`config.mk`:
```
export PLATFORM = asap7
export DESIGN_NAME = stereo_view_sched
export DESIGN_NICKNAME = d
export VERILOG_FILES = /design/src/rtl/stereo_view_sched_pkg.sv /design/src/rtl/stereo_view_sched_pos_tracker.sv /design/src/rtl/stereo_view_sched.sv
export SDC_FILE = /design/constraint.sdc
export NUM_CORES = 1
export LEC_CHECK = 0
export ABC_AREA = 1
export CAP_MARGIN = 20
export CORE_AREA = 1 1 13 13.2
export CORNER = BC
export CTS_BUF_LIST = BUFx4_ASAP7_75t_R BUFx8_ASAP7_75t_R BUFx16f_ASAP7_75t_R
export CTS_CLUSTER_DIAMETER = 5
export DETAILED_ROUTE_END_ITERATION = 7
export DIE_AREA = 0 0 14 14.2
export DONT_BUFFER_PORTS = 1
export PLACE_DENSITY = 0.59
export SYNTH_ARGS = -nofsm -noshare
export SYNTH_HDL_FRONTEND = slang
export SYNTH_SLANG_ARGS = --single-unit
```
`constraint.sdc`:
```
# times in ps, capacitances in fF
create_clock -name aclk -period 270 [get_ports aclk]
set_clock_uncertainty 20 [all_clocks]
set_input_delay 13.5 -clock aclk [delete_from_list [all_inputs] [get_ports aclk]]
set_output_delay 13.5 -clock aclk [all_outputs]
set_load 3 [all_outputs]
```
`src/rtl/stereo_view_sched_pkg.sv`:
```
// Shared types and helpers for the stereovision view scheduler.
package stereo_pkg;

   typedef enum logic [2:0] {
      VIEW_PASS   = 3'd0,
      VIEW_GRAY   = 3'd1,
      VIEW_UNF_L  = 3'd2,
      VIEW_UNF_R  = 3'd3,
      VIEW_DISP_L = 3'd4,
      VIEW_DISP_R = 3'd5
   } view_e;

   typedef enum logic {
      IDLE   = 1'b0,
      ACTIVE = 1'b1
   } sched_state_e;

   function automatic int unsigned beats_per_line(input int unsigned width,
                                                  input int unsigned samples);
      return width / samples;
   endfunction

endpackage

```
`src/rtl/stereo_view_sched_pos_tracker.sv`:
```
// Beat/line position tracking within a monitored AXI-Stream frame,
// with end-of-frame and stream-integrity event detection.
module stream_pos_tracker
   import stereo_pkg::*;
#(
   parameter int unsigned BPL    = 960,
   parameter int unsigned HEIGHT = 2160
) (
   input  logic clk,
   input  logic rst,
   input  logic active,
   input  logic abort,
   input  logic tvalid,
   input  logic tuser,
   input  logic tlast,
   output logic sof,
   output logic eof,
   output logic err_line,
   output logic err_sof
);

   localparam int unsigned BW = (BPL > 1) ? $clog2(BPL) : 1;
   localparam int unsigned LW = (HEIGHT > 1) ? $clog2(HEIGHT) : 1;
   localparam logic [BW-1:0] BEAT_LAST = BW'(BPL - 1);
   localparam logic [LW-1:0] LINE_LAST = LW'(HEIGHT - 1);

   logic [BW-1:0] beat;
   logic [LW-1:0] line;
   logic          overrun;
   logic          line_end;

   // overrun marks a last-beat without tlast; the following beat closes the
   // line regardless, so beat never has to count past BPL-1.
   always_comb begin
      sof      = tvalid & tuser & ~active;
      err_sof  = tvalid & tuser & active;
      line_end = tvalid & active & ~tuser & (tlast | overrun);
      err_line = line_end & (overrun | (beat != BEAT_LAST));
      eof      = line_end & (line == LINE_LAST);
   end

   always_ff @(posedge clk) begin
      if (rst || abort) begin
         beat    <= '0;
         line    <= '0;
         overrun <= 1'b0;
      end else if (sof || err_sof) begin
         beat    <= BW'(1);
         line    <= '0;
         overrun <= 1'b0;
      end else if (line_end) begin
         beat    <= '0;
         overrun <= 1'b0;
         line    <= (line == LINE_LAST) ? '0 : line + LW'(1);
      end else if (tvalid && active) begin
         if (beat == BEAT_LAST) overrun <= 1'b1;
         else                   beat    <= beat + BW'(1);
      end
   end

endmodule

```
`src/rtl/stereo_view_sched.sv`:
```
// Frame-synchronous view-select controller: commits the requested view only
// between frames, with auto-cycle, frame counting and stream error flags.
module stereo_view_sched
   import stereo_pkg::*;
#(
   parameter int unsigned WIDTH                 = 3840,
   parameter int unsigned HEIGHT                = 2160,
   parameter int unsigned MAX_SAMPLES_PER_CLOCK = 4,
   parameter int unsigned NUM_VIEWS             = 6,
   parameter int unsigned AUTO_FRAMES           = 60,
   parameter int unsigned TIMEOUT_CYCLES        = 1048576
) (
   input  logic        aclk,
   input  logic        areset,
   input  logic [3:0]  switch_img,
   input  logic        mon_tvalid,
   input  logic        mon_tuser,
   input  logic        mon_tlast,
   output logic [2:0]  view_sel,
   output logic        view_changed,
   output logic [15:0] frame_cnt,
   output logic        in_frame,
   output logic        err_line,
   output logic        err_sof,
   output logic        err_timeout
);

   localparam int unsigned BPL = beats_per_line(WIDTH, MAX_SAMPLES_PER_CLOCK);
   localparam int unsigned IW  = $clog2(TIMEOUT_CYCLES + 1);
   localparam int unsigned AW  = $clog2(AUTO_FRAMES + 1);
   localparam logic [IW-1:0] IDLE_LAST = IW'(TIMEOUT_CYCLES - 1);
   localparam logic [AW-1:0] AUTO_LAST = AW'(AUTO_FRAMES - 1);
   localparam logic [3:0]    NV        = 4'(NUM_VIEWS);

   if (WIDTH % MAX_SAMPLES_PER_CLOCK != 0) begin : g_bpl_check
      $error("WIDTH must be a multiple of MAX_SAMPLES_PER_CLOCK");
   end
   if (AUTO_FRAMES < 1 || TIMEOUT_CYCLES < 2) begin : g_cnt_check
      $error("AUTO_FRAMES must be >= 1 and TIMEOUT_CYCLES >= 2");
   end
   if (NUM_VIEWS < 1 || NUM_VIEWS > 6) begin : g_view_check
      $error("NUM_VIEWS must be in 1..6");
   end

   sched_state_e  state_q, state_d;
   view_e         view_q, pending, manual_view, auto_view_q, auto_view_next;
   logic [IW-1:0] idle_cnt_q;
   logic [AW-1:0] auto_cnt_q;
   logic          auto_en, auto_adv, commit, timeout;
   logic          trk_sof, trk_eof, trk_err_line, trk_err_sof;

   stream_pos_tracker #(
      .BPL    (BPL),
      .HEIGHT (HEIGHT)
   ) u_tracker (
      .clk      (aclk),
      .rst      (areset),
      .active   (state_q == ACTIVE),
      .abort    (timeout),
      .tvalid   (mon_tvalid),
      .tuser    (mon_tuser),
      .tlast    (mon_tlast),
      .sof      (trk_sof),
      .eof      (trk_eof),
      .err_line (trk_err_line),
      .err_sof  (trk_err_sof)
   );

   always_comb begin
      auto_en     = switch_img[3];
      manual_view = VIEW_PASS;
      if ({1'b0, switch_img[2:0]} < NV) manual_view = view_e'(switch_img[2:0]);
      auto_view_next = VIEW_PASS;
      if (({1'b0, auto_view_q} + 4'd1) < NV) auto_view_next = view_e'(auto_view_q + 3'd1);
      // The view advanced at this EOF must be the one committed at this EOF.
      auto_adv = auto_en & trk_eof & (auto_cnt_q == AUTO_LAST);
      pending  = auto_en ? (auto_adv ? auto_view_next : auto_view_q) : manual_view;
      commit   = (state_q == IDLE) | trk_eof;
      timeout  = (state_q == ACTIVE) & ~mon_tvalid & (idle_cnt_q == IDLE_LAST);
   end

   always_comb begin
      state_d = state_q;
      case (state_q)
         IDLE:    if (trk_sof) state_d = ACTIVE;
         ACTIVE:  if (trk_eof || timeout) state_d = IDLE;
         default: state_d = IDLE;
      endcase
   end

   always_ff @(posedge aclk) begin
      if (areset) state_q <= IDLE;
      else        state_q <= state_d;
   end

   always_ff @(posedge aclk) begin
      if (areset) begin
         view_q       <= VIEW_PASS;
         view_changed <= 1'b0;
         frame_cnt    <= '0;
         err_line     <= 1'b0;
         err_sof      <= 1'b0;
         err_timeout  <= 1'b0;
         idle_cnt_q   <= '0;
         auto_cnt_q   <= '0;
         auto_view_q  <= VIEW_PASS;
      end else begin
         view_changed <= commit && (pending != view_q);
         if (commit) view_q <= pending;
         if (trk_eof) frame_cnt <= frame_cnt + 16'd1;
         err_line    <= trk_err_line;
         err_sof     <= trk_err_sof;
         err_timeout <= timeout;
         if (state_q == ACTIVE && !mon_tvalid && !timeout) idle_cnt_q <= idle_cnt_q + IW'(1);
         else                                              idle_cnt_q <= '0;
         if (!auto_en) begin
            auto_cnt_q  <= '0;
            auto_view_q <= VIEW_PASS;
         end else if (trk_eof) begin
            if (auto_cnt_q == AUTO_LAST) begin
               auto_cnt_q  <= '0;
               auto_view_q <= auto_view_next;
            end else begin
               auto_cnt_q <= auto_cnt_q + AW'(1);
            end
         end
      end
   end

   assign view_sel = view_q;
   assign in_frame = (state_q == ACTIVE);

endmodule

```
# Word-level counts from Yosys, hierarchy flattened
# Index checks and enable logic that the tools add are counted.
# classes
add_sub_neg	7
order_cmp	2
n_eq_ne	7
mux	13
n_bitwise	21
reduce_logical	18
# op_table
op	n
adder 21 x 1 -> 21 bit, second input constant	1
equality test 21 x 20 -> 1 bit, second input constant	1
adder 16 x 1 -> 16 bit, second input constant	1
adder 12 x 1 -> 12 bit, second input constant	1
AND 1 bit	12
equality test 12 bit, second input constant	1
two-way mux 12 bit	1
two-way mux 3 bit	4
adder 10 x 1 -> 10 bit, second input constant	1
equality test 10 bit, second input constant	1
!= test 10 bit, second input constant	1
AND reduction 2 bit	4
adder 6 x 1 -> 6 bit, second input constant	1
equality test 6 bit, second input constant	1
two-way mux 1 bit	6
two-way mux 6 bit	1
NOT 1 bit	6
OR reduction 2 bit	3
adder 3 x 1 -> 4 bit, second input constant	1
logical AND 1 bit	4
< comparator 4 x 3 -> 1 bit, second input constant	1
adder 3 x 1 -> 3 bit, second input constant	1
logical OR 1 bit	3
< comparator 3 bit, second input constant	1
7 further kinds	10
# totals
ff_bits	77
in_bits	9
output_inout_bits	24
elab_cells	82

# Longest topological paths before layout
# Gate-level depths: netlist of the first run.
# depth
word_depth	10
depth_mapped	12
depth_no_buf	11

# Modules after synthesis
# A second synthesis of the first run with hierarchy kept.
# hier_totals
cells_unflattened	507
area_unflattened_um2	62.971
# modules_own_cells
mod	instances	cells_each	area_each_um2	seq_area_each_um2
stereo_view_sched	1	341	42.792	15.746
stream_pos_tracker	1	166	20.179	6.707

# Worst setup path after synthesis of the first run
# No wires, ideal clock.
# synth_timing
path_kind	register to register
startpoint	reg state_q, in the netlist in_frame
endpoint	reg view_changed
setup_time_ps	15.0
t_arrival_ps	217.2
required_time_ps	235.0
setup_slack_ps	17.8
path_stages_with_launch	10
n_path_buf	0
synth_period_minus_slack_ps	252.2
path_cell_list	DFFHQNx1 -> NOR2x1 -> NAND3x2 -> NOR2x2 -> NAND3x1 -> AOI21x1 -> AOI21x1 -> XOR2x2 -> NOR2x1 -> AOI21x1
# synth_between
elab_chain_cells	10
word_cells_on_any_way	12
classes_between	1 x eq/ne; 2 x mux; 8 x bitwise; 1 x reduce/logical
# synth_rtl
item	line_no	source
start: declaration	stereo_view_sched.sv:45	sched_state_e state_q, state_d;
start signal: assignment	stereo_view_sched.sv:93	else state_q <= state_d;
AND 1 bit (3 in a row)	stereo_view_sched_pos_tracker.sv:37	line_end = tvalid & active & ~tuser & (tlast | overrun);
AND 1 bit	stereo_view_sched_pos_tracker.sv:39	eof = line_end & (line == LINE_LAST);
AND 1 bit (2 in a row)	stereo_view_sched.sv:76	auto_adv = auto_en & trk_eof & (auto_cnt_q == AUTO_LAST);
two-way mux 3 bit (2 in a row)	stereo_view_sched.sv:77	pending = auto_en ? (auto_adv ? auto_view_next : auto_view_q) : manual_view;
!= test 3 bit	stereo_view_sched.sv:108	view_changed <= commit && (pending != view_q);
logical AND 1 bit *	stereo_view_sched.sv:108	
end signal: assignment	stereo_view_sched.sv:108	
end: declaration	stereo_view_sched.sv:20	output logic view_changed,
# Mark *: on every way between the ends. The rest lies on a longest branch, timed or not.
# A chain may end at the register's enable or synchronous reset.

# Worst setup path in the final report of the first run
# layout_timing
startpoint	reg state_q, in the netlist in_frame
endpoint	reg u_tracker.line[11]
# layout_between
elab_chain_cells	4
word_cells_on_any_way	11
classes_between	8 x bitwise; 3 x reduce/logical
# layout_rtl
item	line_no	source
AND 1 bit or NOT 1 bit (tied branches)	stereo_view_sched.sv:79, stereo_view_sched_pos_tracker.sv:35	
AND 1 bit, on equally long branches	stereo_view_sched.sv:79, stereo_view_sched_pos_tracker.sv:35	
logical OR 1 bit, on equally long branches	stereo_view_sched_pos_tracker.sv:43, stereo_view_sched_pos_tracker.sv:47	
OR reduction 2 bit (no line)	-	
end signal: assignment	stereo_view_sched_pos_tracker.sv:54	line <= (line == LINE_LAST) ? '0 : line + LW'(1);
end: declaration	stereo_view_sched_pos_tracker.sv:28	logic [LW-1:0] line;
# Parallel ways exist; a longest one is shown, timed or not.

==> results.sh, run 1 <==
export IMPL_slowest_delay_ps=53
export IMPL_dieArea_um2=199
export IMPL_path_delay_family="simple AND/OR/NAND/NOR gates"
export IMPL_ctsHtreeMaxLevel=3
export IMPL_gp_congestion=0.546
export IMPL_powerDensity_nw_per_um2=12800
export IMPL_max_cap_viol_count=0
export IMPL_finalSetupViolCount=0
export IMPL_ys_types=32
export IMPL_relSlewSlack_pct=85.1
export IMPL_crit_top_cell="NAND2x2"
export IMPL_layout_setup_ws_ps=7.79
export IMPL_start_util_pct=39.7
export IMPL_die_y_um=14.2
export IMPL_dpl_hpwl_um=661
export IMPL_cts_tree="done"
export IMPL_detail_route_first_pass_iterations=4
export IMPL_clkLatencyLatePin_ps=49
export IMPL_hold_viol=0
export IMPL_cts_clk_slew_worst_paths_ps=19
export IMPL_diodes=0
export IMPL_via_count=3620
export IMPL_crit_chain="INVx4 -> NAND2x2 -> NOR3x2 -> BUFx2 -> NAND2x2 -> NOR2x2 -> NAND2x2 -> NOR2x1 -> NAND3x1 -> NOR2x1 -> AND2x2 -> NOR3x1"
export IMPL_syn_inst=456
export IMPL_dp_slack_ps=18.7
export IMPL_hp_class="input port to flip-flop"
export IMPL_ir_worst_vdd_v=0.00344
export IMPL_fmax_ghz=3.81
export IMPL_rsz0062_at_grt="true"
export IMPL_period_share_pct=97.1
export IMPL_routed_via_density=5.98
export IMPL_wl_per_cell_um=1.47
export IMPL_power_switching_mw=0.198
export IMPL_period_minus_slack_ps=262
export IMPL_clock_power_share_pct=40.3
export IMPL_yosysSeqAreaShare_pct=39.9
export IMPL_grt_usage_pct=5.78
export IMPL_cts_root_buffer="BUFx4"
export IMPL_syn_nets=465
export IMPL_grt_max_degree=20
export IMPL_avgSynthCellArea_um2=0.123
export IMPL_core_um2=142
export IMPL_internal_power_mw=0.627
export IMPL_numCtsBuffers=9
export IMPL_drc=0
export IMPL_worstSetupPathType="flip-flop to flip-flop"
export IMPL_finalNonFillerCells=605
export IMPL_slew_violations=0
export IMPL_worst_setup_path_end_kind="flip-flop"
export IMPL_crit_path_max_fanout=6
export IMPL_syn_cell_area_um2=56.3
export IMPL_die_w_um=14
export IMPL_pwr_share_seq_pct=52.8
export IMPL_wirelength_um=891
export IMPL_globalRouteOverflowTotal=0
export IMPL_critPathLaunchType="flip-flop"
export IMPL_drive_gt1_share_pct=27.9
export IMPL_synth_warnings=1
export IMPL_ys_ff_latch=77
export IMPL_worst_pin_slew_ps=47.8
export IMPL_syn2layout_area_growth_pct=14.7
export IMPL_first_global_vias=3469
export IMPL_clkSinkCount=77
export IMPL_row_count=44
export IMPL_cp_num_buf_inv=2
export IMPL_combPwrFrac_pct=6.8
export IMPL_status="finished clean"
export IMPL_slowest_stage="DFFHQNx2"
export IMPL_clock_path_buffers=2
export IMPL_port_buffers=0
export IMPL_cp_data_arrival_time_ps=282
export IMPL_grt_first_pass_wirelength_um=1500
export IMPL_p_leak_nw=39.6
export IMPL_ant_nets=0
export IMPL_pin_count=33
export IMPL_critPathRequiredTime_ps=289
export IMPL_nNetsFinal=521
export IMPL_dp_cells=551
export IMPL_sw_frac_of_total_pct=24.0
export IMPL_drtIter0Drc=80
export IMPL_r2r_slack_ps=8
==> final timing paths <==
| check | startpoint | end | depth (start not counted) |
|---|---|---|---|
| max | in_frame | u_tracker.line[11] | 12 |
| min | switch_img[2] | view_changed | 6 |
| max reg2reg | in_frame | u_tracker.line[11] | 12 |
| min reg2reg | idle_cnt_q[15] | idle_cnt_q[15] | 1 |
==> synthesized netlist by cell type, drive strengths merged <==
| library cell | n | area (µm²) |
|---|---|---|
| INV | 88 | 3.94 |
| OAI21 | 5 | 0.583 |
| AOI211 | 2 | 0.350 |
| OR4 | 9 | 0.919 |
| OR2 | 5 | 0.437 |
| DFFHQN | 77 | 22.5 |
| OA211 | 3 | 0.350 |
| NOR3 | 8 | 1.41 |
| XNOR2 | 2 | 0.321 |
| AND4 | 8 | 0.816 |
| XOR2 | 9 | 1.44 |
| NOR2 | 45 | 4.40 |
| NAND3 | 5 | 0.933 |
| AND2 | 20 | 1.81 |
| AOI21 | 17 | 1.98 |
| BUF | 5 | 0.452 |
| NAND2 | 53 | 5.10 |
| AND3 | 59 | 5.18 |
| OR5 | 2 | 0.233 |
| OR3 | 1 | 0.0875 |
| OA21 | 13 | 1.33 |
| AO21 | 20 | 1.75 |
==> power groups by stage <==
stage	combinational, mW	sequential [mW]	clock (mW)
after floorplan	0.0397	0.452	0
after global placement	0.0440	0.452	0
after detailed placement	0.0441	0.452	0
after CTS	0.0565	0.435	0.338
after global routing	0.0593	0.436	0.348
final	0.0564	0.436	0.332
==> what timing repair did <==
| item | CTS | global route |
|---|---|---|
| resized for setup | 0 | 3 |
| endpoints found under the hold margin | 75 | 0 |
| hold buffers | 36 | 0 |
| setup buffers | 0 | 2 |
| endpoints found under the setup margin | 0 | 1 |
==> stage by stage <==
step / TNS [ps] / hold slack, ps / power (mW) / instance area, µm² / util, %
finish: 0 / 2.74 / 0.824 / 64.5 / 45.5
global placement: 0 / -7.26 / 0.496 / 59.4 / 41.9
CTS: 0 / 0.798 / 0.830 / 64.1 / 45.2
floorplan: 0 / 8.10 / 0.492 / 56.3 / -
global route: -3.33 / 2.58 / 0.843 / 64.5 / 45.5
detailed placement: 0 / -7.19 / 0.496 / 59.4 / 41.9
==> per-layer routing <==
layer / GRT usage [%] / vias to the layer above / wire length [µm]
M1: - / 1565 / -
M2: 12.4 / 1915 / 369
M3: 11.5 / 107 / 426
M4: 2.59 / 33 / 61
M5: 1.63 / 0 / 34
M6: 0 / 0 / 0
M7: 0 / - / 0
==> tightest hold or removal path: stages <==
cell	delay (ps)
BUFx2	12
AND3x1	11
BUFx2	12
NOR2x1	9
XOR2x2	17
AOI21x1	7
==> kinds of logic after synthesis <==
logic type             count (synthesis)  synth area share [%]
XOR/XNOR                              11                  3.13
buffers and inverters                 93                  7.80
AO/OA/AOI/OAI                         60                  11.3
flip-flops                            77                  39.9
AND/OR/NAND/NOR                      215                  37.9
==> layout by cell type, fill, tap and decap left out, drive strengths merged <==
cell / count
AND3: 59
DFFHQN: 77
AND2: 20
OA211: 3
XNOR2: 2
NOR2: 45
OAI21: 5
AND4: 8
AOI211: 2
NOR3: 8
AO21: 20
NAND3: 5
OR3: 1
AOI21: 17
NAND2: 53
OR4: 9
OR5: 2
OR2: 5
BUF: 63
INV: 91
OA21: 13
XOR2: 9
==> sequential cells by signal, summed over array words and instances (netlist names), 3 cells and up <==
signal and flops:
auto_view_q 3, auto_cnt_q 6, idle_cnt_q 21, u_tracker.line 12, view_sel 3, frame_cnt 16, u_tracker.beat 10
==> cell type report <==
class	instances	area, µm²
Inverter	88	3.94
Sequential cell	77	22.5
Tap cell	88	2.57
Clock inverter	3	0.277
Clock buffer	13	1.76
Fill cell	712	77.2
Multi-Input combinational cell	286	29.6
Timing Repair Buffer	50	3.91
Power figures use the tool's default switching activity.
==> inputs of run 2 (changes only) <==
Settings changed: SETUP_SLACK_MARGIN set to 10.0.
==> run 2 against run 1 <==
Effect of this change: combinational power barely moved; core utilization fell by 0.23 points; sequential power barely moved; power barely moved; first-iteration DRC count fell by 19%; highest routed layer unchanged; critical path type unchanged; global-route usage barely moved.
==> results.sh, run 2 (synthesized netlist as in run 1, its figures left out) <==
export IMPL_setup_worst_path_start="in_frame"
export IMPL_status="finished clean"
export IMPL_r2r_slack_ps=15
export IMPL_grt_usage_pct=5.76
export IMPL_sw_frac_of_total_pct=23.9
export IMPL_port_buffers=0
export IMPL_pin_count=33
export IMPL_crit_path_max_fanout=6
export IMPL_clkLatencyLatePin_ps=49
export IMPL_drc=0
export IMPL_slew_violations=0
export IMPL_max_cap_viol_count=0
export IMPL_hold_viol=0
export IMPL_gp_congestion=0.546
export IMPL_p_leak_nw=39.3
export IMPL_grt_max_degree=20
export IMPL_pwr_share_seq_pct=52.9
export IMPL_die_y_um=14.2
export IMPL_multi_input_area_um2=29.4
export IMPL_combPwrFrac_pct=6.8
export IMPL_die_w_um=14
export IMPL_wl_m4_um=62
export IMPL_syn2layout_area_growth_pct=14.1
export IMPL_nNetsFinal=520
export IMPL_start_util_pct=39.7
export IMPL_power_switching_mw=0.197
export IMPL_period_minus_slack_ps=255
export IMPL_relSlewSlack_pct=84.8
export IMPL_wl_per_cell_um=1.47
export IMPL_clkSinkCount=77
export IMPL_routed_via_density=6.05
export IMPL_powerDensity_nw_per_um2=12800
export IMPL_cts_clk_slew_worst_paths_ps=19
export IMPL_cp_data_arrival_time_ps=274
export IMPL_dpl_hpwl_um=661
export IMPL_drive_gt1_share_pct=27.3
export IMPL_finalSetupViolCount=0
export IMPL_ir_worst_vdd_v=0.00342
export IMPL_numCtsBuffers=9
export IMPL_r2r_end="view_changed"
export IMPL_rsz0062_at_grt="true"
export IMPL_detail_route_first_pass_iterations=3
export IMPL_layout_commonest_cell="INVx1"
export IMPL_wl_m2_um=364
export IMPL_wl_m3_um=425
export IMPL_hold_slack_ps=3.10
export IMPL_clock_path_buffers=2
export IMPL_row_count=44
export IMPL_core_um2=142
export IMPL_largest_register_ffs=21
export IMPL_globalRouteOverflowTotal=0
export IMPL_diodes=0
export IMPL_top_regs="idle_cnt_q (21), frame_cnt (16), u_tracker.line (12)"
export IMPL_ctsHtreeMaxLevel=3
export IMPL_cts_tree="done"
export IMPL_worst_setup_path_end_kind="flip-flop"
export IMPL_period_share_pct=94.5
export IMPL_cts_root_buffer="BUFx4"
export IMPL_critPathRequiredTime_ps=288
export IMPL_worst_pin_slew_ps=48.8
export IMPL_totalNegativeSetupSlack_ps=0
export IMPL_reg2reg_from="in_frame"
export IMPL_via_count=3657
export IMPL_ant_nets=0
export IMPL_reg2regPathDepth=12
export IMPL_clock_power_share_pct=40.3
export IMPL_crit_path_end="view_changed"
export IMPL_wirelength_um=886
export IMPL_final_cell_mix="INVx1 (84), DFFHQNx1 (76), AND3x1 (58)"
export IMPL_critPathLaunchType="flip-flop"
export IMPL_nFillCells=709
export IMPL_dieArea_um2=199
export IMPL_top_register="idle_cnt_q"
export IMPL_worstSetupPathType="flip-flop to flip-flop"
export IMPL_seqCellArea_um2=22.5
export IMPL_internal_power_mw=0.627
export IMPL_first_global_vias=3471
export IMPL_grt_first_pass_wirelength_um=1490
export IMPL_hp_class="input port to flip-flop"
export IMPL_fmax_ghz=3.92
export IMPL_drtIter0Drc=65
run 2: cell types whose count changed in the layout (fill, tap and decap cells not counted), sizes merged:
cell,before,now
BUF,63,62
run 2: per-stage QoR:
stage	worst slack, ps	power, mW	cell area (µm²)	cells	util (%)
2_1_floorplan	17.8	0.492	56.3	456	-
3_3_place_gp	21.1	0.496	59.4	551	41.9
3_5_place_dp	18.7	0.496	59.4	551	41.9
4_1_cts	12.6	0.830	64.0	602	45.2
5_1_grt	5.34	0.843	64.2	604	45.3
6_report	14.8	0.824	64.2	604	45.3
run 2: how the worst min path moves through the flow:
stage / depth (start not counted) / slack (ps) / to / from
2_1_floorplan: 2 / 8 / u_tracker.line[1] / mon_tuser
3_3_place_gp: 1 / -7 / frame_cnt[14] / areset
3_5_place_dp: 1 / -7 / frame_cnt[14] / areset
4_1_cts: 6 / 0.8 / view_changed / switch_img[2]
5_1_grt: 6 / 3 / view_changed / switch_img[2]
6_report: 6 / 3 / view_changed / switch_img[2]
run 2: repair_timing:
| item | in CTS | in global routing |
|---|---|---|
| hold buffers | 35 | 0 |
| setup endpoints to repair | 0 | 6 |
| gates resized for setup | 0 | 1 |
| setup buffers | 0 | 2 |
| hold endpoints to repair | 75 | 0 |
run 2: worst max-delay path, stage by stage, from the launching register on:
cell      delay, ps
DFFHQNx2         51
INVx4             8
NAND2x2          12
NOR3x2           19
NAND2x2          21
NOR3x1           20
AOI21x1          12
BUFx2            16
AOI21x1           7
BUFx2            17
XOR2x2           24
NOR2x1            8
AOI21x1           9
run 2: layout make-up:
type | instances | share of cell area [%]
Multi-Input combinational cell | 286 | 45.8
Sequential cell | 77 | 35.0
Inverter | 88 | 6.13
Timing Repair Buffer | 49 | 5.88
Tap cell | 88 | 4.00
Clock buffer | 13 | 2.75
Clock inverter | 3 | 0.431
run 2: power groups by stage:
stage	Combinational (mW)	Sequential, mW	Clock, mW
6_report	0.0563	0.435	0.332
5_1_grt	0.0592	0.435	0.348
4_1_cts	0.0563	0.435	0.338
3_5_place_dp	0.0441	0.452	0
3_3_place_gp	0.0440	0.452	0
2_1_floorplan	0.0397	0.452	0
run 2: routing by layer:
layer / share of wire, % / GRT usage [%] / vias to the layer above
M6: 0 / 0 / 0
M7: 0 / 0 / -
M1: - / - / 1564
M4: 7.0 / 2.59 / 33
M2: 41 / 12.4 / 1947
M5: 3.8 / 1.66 / 0
M3: 48 / 11.4 / 113
